### src/rtl/tlp_win_trigger.sv
// TLP capture-window trigger.
// Watches a TLP stream and arms on a pulse. It starts forwarding beats into a
// capture window on the first SOP whose fmt/type byte matches the trigger.
// It stops after enough beats have been forwarded, or when the window is full.
module tlp_win_trigger #(
    parameter int MAX_BEATS = 4095
) (
    input  logic        trn_clk,
    input  logic        trn_rst,
    input  logic        st_valid0,
    input  logic        st_ready0,
    input  logic        st_sop0,
    input  logic        st_eop0,
    input  logic [7:0]  st_be0,
    input  logic [63:0] st_data0,
    input  logic        arm,
    input  logic        abort,
    input  logic [7:0]  trig_mask,
    input  logic [7:0]  trig_value,
    input  logic [11:0] beat_limit,
    output logic        cap_valid,
    output logic        cap_ready,
    output logic        cap_sop,
    output logic        cap_eop,
    output logic [7:0]  cap_be,
    output logic [63:0] cap_data,
    output logic        win_rst,
    output logic [1:0]  state,
    output logic        done,
    output logic [11:0] beat_cnt,
    output logic [15:0] tlp_cnt
);

    localparam logic [1:0] IDLE    = 2'd0;
    localparam logic [1:0] ARMED   = 2'd1;
    localparam logic [1:0] CAPTURE = 2'd2;
    localparam logic [1:0] DONE    = 2'd3;

    localparam logic [12:0] MAX_CNT = 13'(MAX_BEATS);

    logic [1:0]  state_q,    state_d;
    logic [11:0] limit_q,    limit_d;
    logic [11:0] beatCnt_q,  beatCnt_d;
    logic [15:0] tlpCnt_q,   tlpCnt_d;
    logic        winRst_q,   winRst_d;
    logic        capValid_q, capValid_d;
    logic        capSop_q,   capSop_d;
    logic        capEop_q,   capEop_d;
    logic [7:0]  capBe_q,    capBe_d;
    logic [63:0] capData_q,  capData_d;

    logic        beat;
    logic        match;
    logic        fwd;
    logic [11:0] limEff;
    logic [11:0] limMin;
    logic [12:0] cntNext;

    // Next-state logic: abort beats arm, arm beats forwarding, and the
    // match beat itself may already complete the capture.
    always_comb begin
        beat       = st_valid0 && st_ready0;
        match      = beat && st_sop0 &&
                     ((st_data0[63:56] & trig_mask) == (trig_value & trig_mask));
        fwd        = 1'b0;
        state_d    = state_q;
        limit_d    = limit_q;
        beatCnt_d  = beatCnt_q;
        tlpCnt_d   = tlpCnt_q;
        winRst_d   = 1'b0;
        limEff     = (state_q == ARMED) ? beat_limit : limit_q;
        limMin     = (limEff == 12'd0) ? 12'd1 : limEff;
        cntNext    = {1'b0, beatCnt_q} + 13'd1;

        if (abort) begin
            state_d = IDLE;
        end else if (arm) begin
            state_d   = ARMED;
            winRst_d  = 1'b1;
            beatCnt_d = 12'd0;
            tlpCnt_d  = 16'd0;
        end else begin
            case (state_q)
                ARMED: begin
                    if (match) begin
                        fwd     = 1'b1;
                        state_d = CAPTURE;
                        limit_d = beat_limit;
                    end
                end
                CAPTURE: begin
                    if (beat) begin
                        fwd = 1'b1;
                    end
                end
                default: begin
                end
            endcase
        end

        if (fwd) begin
            beatCnt_d = cntNext[11:0];
            if (st_sop0 && (tlpCnt_q != 16'hFFFF)) begin
                tlpCnt_d = tlpCnt_q + 16'd1;
            end
            if ((st_eop0 && (cntNext >= {1'b0, limMin})) || (cntNext == MAX_CNT)) begin
                state_d = DONE;
            end
        end

        capValid_d = fwd;
        capSop_d   = fwd ? st_sop0  : capSop_q;
        capEop_d   = fwd ? st_eop0  : capEop_q;
        capBe_d    = fwd ? st_be0   : capBe_q;
        capData_d  = fwd ? st_data0 : capData_q;
    end

    // State, counters and the registered capture stream.
    always_ff @(posedge trn_clk or posedge trn_rst) begin
        if (trn_rst) begin
            state_q    <= IDLE;
            limit_q    <= 12'd0;
            beatCnt_q  <= 12'd0;
            tlpCnt_q   <= 16'd0;
            winRst_q   <= 1'b0;
            capValid_q <= 1'b0;
            capSop_q   <= 1'b0;
            capEop_q   <= 1'b0;
            capBe_q    <= 8'd0;
            capData_q  <= 64'd0;
        end else begin
            state_q    <= state_d;
            limit_q    <= limit_d;
            beatCnt_q  <= beatCnt_d;
            tlpCnt_q   <= tlpCnt_d;
            winRst_q   <= winRst_d;
            capValid_q <= capValid_d;
            capSop_q   <= capSop_d;
            capEop_q   <= capEop_d;
            capBe_q    <= capBe_d;
            capData_q  <= capData_d;
        end
    end

    assign cap_valid = capValid_q;
    assign cap_ready = capValid_q;
    assign cap_sop   = capSop_q;
    assign cap_eop   = capEop_q;
    assign cap_be    = capBe_q;
    assign cap_data  = capData_q;
    assign win_rst   = winRst_q;
    assign state     = state_q;
    assign done      = (state_q == DONE);
    assign beat_cnt  = beatCnt_q;
    assign tlp_cnt   = tlpCnt_q;

endmodule

### config.mk
export PLATFORM = ihp-sg13g2
export DESIGN_NAME = tlp_win_trigger
export DESIGN_NICKNAME = d
export VERILOG_FILES = /design/src/rtl/tlp_win_trigger.sv
export SDC_FILE = /design/constraint.sdc
export NUM_CORES = 1
export LEC_CHECK = 0
export BUFFER_PORTS_ARGS = -buffer_cell sg13g2_buf_2
export CAP_MARGIN = 20
export CORE_ASPECT_RATIO = 2
export CORE_MARGIN = 20
export CORE_UTILIZATION = 50
export DETAILED_ROUTE_END_ITERATION = 8
export PLACE_DENSITY = 0.8
export SLEW_MARGIN = 20
export SYNTH_ARGS = -nofsm -noshare
export SYNTH_HDL_FRONTEND = slang
export SYNTH_SLANG_ARGS = --single-unit
### constraint.sdc
create_clock -name trn_clk -period 3.4 [get_ports trn_clk]
set_clock_uncertainty 0.2 [all_clocks]
set_input_delay 0.17 -clock trn_clk [delete_from_list [all_inputs] [get_ports trn_clk]]
set_output_delay 0.17 -clock trn_clk [all_outputs]
set_load 0.05 [all_outputs]
==> results.json, run 1 <==
{
  "status": "finished with violations",
  "violations": "fanout limit",
  "place_area_um2": 12200,
  "drive_gt1_share_pct": 31.6,
  "ys_types": 36,
  "cts_inserted_buffers": 49,
  "hold_viol": 0,
  "final.setup.tns_ps": 0,
  "cp.required_ps": 3450,
  "design_area_um2": 15200,
  "grt_pass1_vias": 5579,
  "fin_crit_sh_pct": 65.6,
  "ys_top_cells_by_count": "dfrbpq_1, mux2_1, o21ai_1",
  "drtAntennaViolNets": 0,
  "drc_errors": 0,
  "first_pass_iters": 4,
  "port_buffers": 215,
  "startpoint_type": "primary input",
  "drt_iter0_markers": 602,
  "yosysWarnings": 1,
  "synth_cells": 494,
  "synthTopCellsByArea": "dfrbpq_1, mux2_1, o21ai_1, nand2_1, nand3_1",
  "finalSetupViolCount": 0,
  "powerDensity_nw_per_um2": 282,
  "path_buf_inv": 6,
  "avgSynthCellArea_um2": 20.7,
  "dp_cells": 723,
  "cts_buffer_depth": 3,
  "cts_root_buf": "buf_8",
  "setup.worst_path.end_class": "flip-flop",
  "insertion_delay_ps": 370,
  "clock_sinks": 118,
  "gp_congestion": 0.582,
  "dp_hpwl_um": 20400,
  "syn-cell-area_um2": 10200,
  "critPathMostFrequentCell": "buf_1",
  "areaGrowthSynthToFinish_pct": 48.7,
  "grt_remaining_overflow": 0,
  "critPathMaxStageDelay_ps": 370,
  "nNetsFinal": 971,
  "path_cells": "dlygate4sd3_1, buf_2, xor2_1, a22oi_1, nand4_1, nor2_2, nor2b_2, inv_4, buf_1, buf_1, buf_1, mux2_1",
  "cts_htree_levels": 5,
  "ys_seq_area_share_pct": 56.5,
  "rsz0062_at_grt": "false",
  "p_leak_nw": 456,
  "critPathKind": "in2reg",
  "synth-main-ff-cell": "dfrbpq_1",
  "final_cells": 871,
  "drv_cap": 0,
  "hold_class": "in2async",
  "finalCriticalPeriod_ps": 2230,
  "synth-seq-cells": 118,
  "routed_wl_um": 33000,
  "cts_tree": "built",
  "fin_util_pct": 76.8,
  "drt-metal2-wl_um": 17600,
  "wl_per_cell_um": 37.9,
  "power.total_mw": 4.29,
  "cp_slowest_cell": "dlygate4sd3_1",
  "report.final.slew_viol_count": 0,
  "path_delay_family": "buffers and inverters",
  "grtUsageTotal_pct": 13.1,
  "dr_wl_metal4_um": 3070,
  "worst_pin_slew_ps": 405,
  "slew_headroom_pct": 83.9,
  "die_w_um": 141,
  "die_area_um2": 34200,
  "netlist.area_leader.share_pct": 56.5,
  "yosysTopAreaCell": "dfrbpq_1",
  "chipHeight_um": 242,
  "wl_metal3_um": 12300,
  "dr_total_vias": 5881,
  "synth.most_common_cell": "dfrbpq_1",
  "tap_cells": 0,
  "path_max_fanout": 8,
  "num_rows": 52,
  "via_per_inst": 6.75,
  "grt_max_degree": 17,
  "post_cts_resized": 0,
  "start_util_pct": 51.7,
  "io_pins": 216,
  "ir_worst_vdd_v": 0.00220,
  "grt_pass1_wl_um": 47500,
  "core_um2": 19800,
  "antenna_found_initial": 0,
  "synth_nets": 602,
  "fmax_ghz": 0.448,
  "drv_fanout": 1,
  "diodes": 0,
  "arrival_ps": 2280,
  "cts.clk_slew.worst_paths_ps": 30
}
==> repair_timing <==
action	CTS	global route
endpoints found under the hold margin	94	0
hold buffers	89	0
setup buffers	0	0
==> sequential cells by signal, summed over array words and instances (netlist names), 2 cells and up <==
signal and count:
cap_data 64, tlp_cnt 16, beat_cnt 12, limit_q 12, cap_be 8, state 2
==> cells by family (layout without fill, tap and decap cells) <==
kind of cell	after synthesis	count (layout)	share of synthesized area (%)
AOI/OAI and AO/OA	71	71	6.91
xor gates and xnor gates	16	16	2.27
buffers and inverters	52	429	4.11
DFF	118	118	56.5
muxes	100	100	17.7
and+or+nand+nor	137	137	12.5
==> worst reg2reg max path, stage by stage, from the launching register on <==
cell and delay, ps:
dfrbpq_1 250, nand2b_2 180, buf_1 220, mux2_1 240, nand2_1 70, a21oi_1 70
or3_1 180, nor4_1 170, a21o_1 180, a21oi_1 90, o21ai_1 130
==> area by class of cell <==
| class | instances | area [µm²] |
|---|---|---|
| clock inverters | 10 | 54.4 |
| repair buffers | 347 | 3720 |
| flip-flops and latches | 118 | 5780 |
| multi-input cells | 324 | 4040 |
| inverters | 23 | 131 |
| fillers | 682 | 4590 |
| clock buffers | 49 | 1500 |
==> layer usage <==
metal / up-vias / part of all wire (%) / global-route usage, %
Metal5: - / 0.19 / 0
Metal3: 418 / 37 / 16.1
Metal1: 2598 / - / -
Metal4: 16 / 9.3 / 1.64
Metal2: 2849 / 53 / 37.7
==> metrics by stage <==
stage,hold slack [ps],setup slack (ps)
after CTS,0.974,1320
after global routing,18.9,1080
after floorplan,65.6,800
after global placement,93.9,1380
final,17.5,1170
after detailed placement,101,1330
==> path summary, 6_finish.rpt <==
| path | startpoint | end | slack [ps] | cells after the start |
|---|---|---|---|---|
| worst max register to register | state[1] | state[0] | 1280 | 10 |
| min in group trn_clk | tlp_cnt[3] | tlp_cnt[3] | 110 | 1 |
| worst min register to register | tlp_cnt[3] | tlp_cnt[3] | 110 | 1 |
| max in group asynchronous | trn_rst | cap_data[9] | 2130 | 5 |
| worst max-delay path | st_data0[61] | cap_data[23] | 1170 | 12 |
| worst min-delay path | trn_rst | cap_data[0] | 20 | 2 |
==> report_power, final <==
part           internal (mW)  switching (mW)  total (mW)
sequential              1.94          0.0206        1.96
clock                   1.40           0.608        2.01
combinational          0.150           0.173       0.324
total                   3.49           0.802        4.29
==> layout by cell type (no fill, tap or decap), types with 5 or more instances in the layout <==
master         netlist  final
buf_2               10    215
dfrbpq_1           118    118
mux2_1             100    100
dlygate4sd3_1        0     89
buf_1               13     43
o21ai_1             35     35
buf_8                2     33
inv_1               22     32
nand2_1             31     31
nand3_1             21     21
nor2_1              17     17
a21oi_1             17     17
buf_16               0     16
nand4_1             12     12
xor2_1              11     11
a22oi_1              8      8
and2_1               8      8
nor4_1               7      7
and4_1               6      6
nor3_1               6      6
a21o_1               6      6
nor2b_1              5      5
xnor2_1              5      5
or2_1                5      5
(Power assumes the default switching activity.)
==> inputs of run 2 (changes only) <==
==> constraint.sdc (replaced) <==
create_clock -name trn_clk -period 2.1 [get_ports trn_clk]
set_clock_uncertainty 0.2 [all_clocks]
set_input_delay 0.105 -clock trn_clk [delete_from_list [all_inputs] [get_ports trn_clk]]
set_output_delay 0.105 -clock trn_clk [all_outputs]
set_load 0.05 [all_outputs]
==> run 2 against run 1 <==
The run ends with fanout limit, setup timing unresolved. Sequential share of layout area fell by 0.52 points. Critical path depth up 7. Worst setup slack worse by 1200 ps. Power is 62% higher. Clock-buffer cell count stayed put. Non-clock buffer count is 21 higher. Largest cell class unchanged. Wire length rose by 4.6%. Clock power increased by 62%. Largest power group unchanged. Critical endpoint is now state[0]. Core utilization is 1.1 points higher. Flip-flop and latch count unchanged. Global-route usage is 0.39 points higher. First-iteration DRC count shrank 15%.
==> results.json, run 2 (same netlist as run 1, synthesis figures left out) <==
{
  "status": "finished with violations",
  "violations": "fanout limit, setup timing",
  "path_max_fanout": 2,
  "ir_worst_vdd_v": 0.00530,
  "diodes": 0,
  "final.setup.tns_ps": -28.2,
  "critPathMaxStageDelay_ps": 370,
  "routed_wl_um": 34500,
  "chipHeight_um": 242,
  "wl_per_cell_um": 38.7,
  "via_per_inst": 6.76,
  "powerDensity_nw_per_um2": 452,
  "drc_errors": 0,
  "power.total_mw": 6.97,
  "gp_congestion": 0.602,
  "hold_class": "in2reg",
  "design_area_um2": 15400,
  "die_w_um": 141,
  "report.final.slew_viol_count": 0,
  "insertion_delay_ps": 360,
  "grt_pass1_wl_um": 48800,
  "mostFrequentLayoutCell": "buf_2",
  "grt_max_degree": 17,
  "path_delay_family": "buffers and inverters",
  "drt_iter0_markers": 514,
  "cts_inserted_buffers": 49,
  "antenna_found_initial": 0,
  "arrival_ps": 2170,
  "grt_remaining_overflow": 0,
  "areaGrowthSynthToFinish_pct": 50.7,
  "cts_htree_levels": 5,
  "grtUsageTotal_pct": 13.5,
  "first_pass_iters": 5,
  "largest_reg_flops": 64,
  "cts_buffer_depth": 3,
  "start_util_pct": 51.7,
  "num_rows": 52,
  "fmax_ghz": 0.470,
  "cts_tree": "built",
  "dr_total_vias": 6026,
  "tap_cells": 0,
  "nNetsFinal": 992,
  "drive_gt1_share_pct": 31.4,
  "core_um2": 19800,
  "port_buffers": 215,
  "fin_util_pct": 77.9,
  "setup.worst_path.end_class": "flip-flop",
  "cts.clk_slew.worst_paths_ps": 20,
  "dp_hpwl_um": 20900,
  "path_buf_inv": 12,
  "startpoint_type": "primary input",
  "grt_pass1_vias": 5750,
  "place_area_um2": 12300,
  "drv_fanout": 1,
  "fill_cells": 668,
  "clock_sinks": 118,
  "critPathMostFrequentCell": "buf_1",
  "path_cells": "dlygate4sd3_1, buf_2, xor2_1, a22oi_1, nand3_1, buf_4, buf_1, buf_1, buf_1, buf_1, buf_1, buf_1, buf_1, buf_1, buf_1, nor4_1, nor3_1, a221oi_1, o21ai_1",
  "worst_pin_slew_ps": 299,
  "finalCriticalPeriod_ps": 2130,
  "fin_crit_sh_pct": 101,
  "p_leak_nw": 446,
  "drtAntennaViolNets": 0,
  "hold_viol": 0,
  "slew_headroom_pct": 88.1,
  "cp_slowest_cell": "dlygate4sd3_1",
  "cp.required_ps": 2140,
  "final_cell_mix": "buf_2, dfrbpq_1, mux2_1",
  "finalSetupViolCount": 1,
  "critPathKind": "in2reg",
  "finalWorstSetupSlack_ps": -28.2,
  "io_pins": 216,
  "die_area_um2": 34200,
  "cts_root_buf": "buf_8",
  "drv_cap": 0
}
-- run 2: changes by cell type in the layout (fill, tap and decap cells not counted) --
cell / delta
nor2b_1: -1
buf_4: +1
nor2b_2: +1
dlygate4sd3_1: +3
buf_2: +1
inv_1: -1
buf_8: +1
inv_2: +1
buf_1: +15
-- run 2: final cells by class --
class,count,area (µm²),share of cell area [%]
clock buffer,49,1500,9.75
clock inverter,10,54.4,0.353
inverter,23,132,0.858
multi-input combinational,324,4040,26.2
sequential,118,5780,37.5
timing repair buffer,368,3920,25.4
-- run 2: worst min-delay path, delay by kind of cell --
kind,cells,cell delay (ps)
compound gates,1,40
buf+inv,2,140
simple gates,3,320
-- run 2: final timing paths --
kind                              startpoint           end  slack, ps  cells after the start
worst max register to register      state[0]  cap_data[20]        140                      8
worst max-delay path            st_data0[59]      state[0]        -30                     19
worst min register to register   tlp_cnt[15]   tlp_cnt[15]        100                      2
worst min-delay path               st_valid0       cap_sop         90                      6
max in group asynchronous            trn_rst   beat_cnt[6]        830                      5
min in group asynchronous            trn_rst     cap_be[1]        230                      3
-- run 2: through the flow --
stage               setup WS (ps)  hold WS, ps  std cells
floorplan                     259        0.567        494
global placement              254         82.3        730
detailed placement            181         81.6        730
CTS                           125         3.80        881
global route                 -109         64.1        892
finish                      -28.2         86.2        892
-- run 2: routing by layer --
metal / routed length [µm] / share of wire (%) / vias to the layer above / global-route usage, %
Metal5: 38 / 0.11 / - / 0
Metal4: 4100 / 12 / 12 / 2.74
Metal2: 17300 / 50 / 2881 / 37.1
Metal3: 13100 / 38 / 494 / 17.1
Metal1: - / - / 2639 / -
-- run 2: power by group --
group / total (mW) / switching [mW] / internal (mW)
Sequential: 3.17 / 0.0348 / 3.14
Combinational: 0.546 / 0.291 / 0.255
Clock: 3.25 / 0.985 / 2.27
-- run 2: repair_timing --
item                                    in CTS  in global routing
endpoints found under the hold margin      104                  0
hold buffers                                92                  0
setup buffers                                0                 11
endpoints found under the setup margin       0                 29
resized for setup                            0                  2
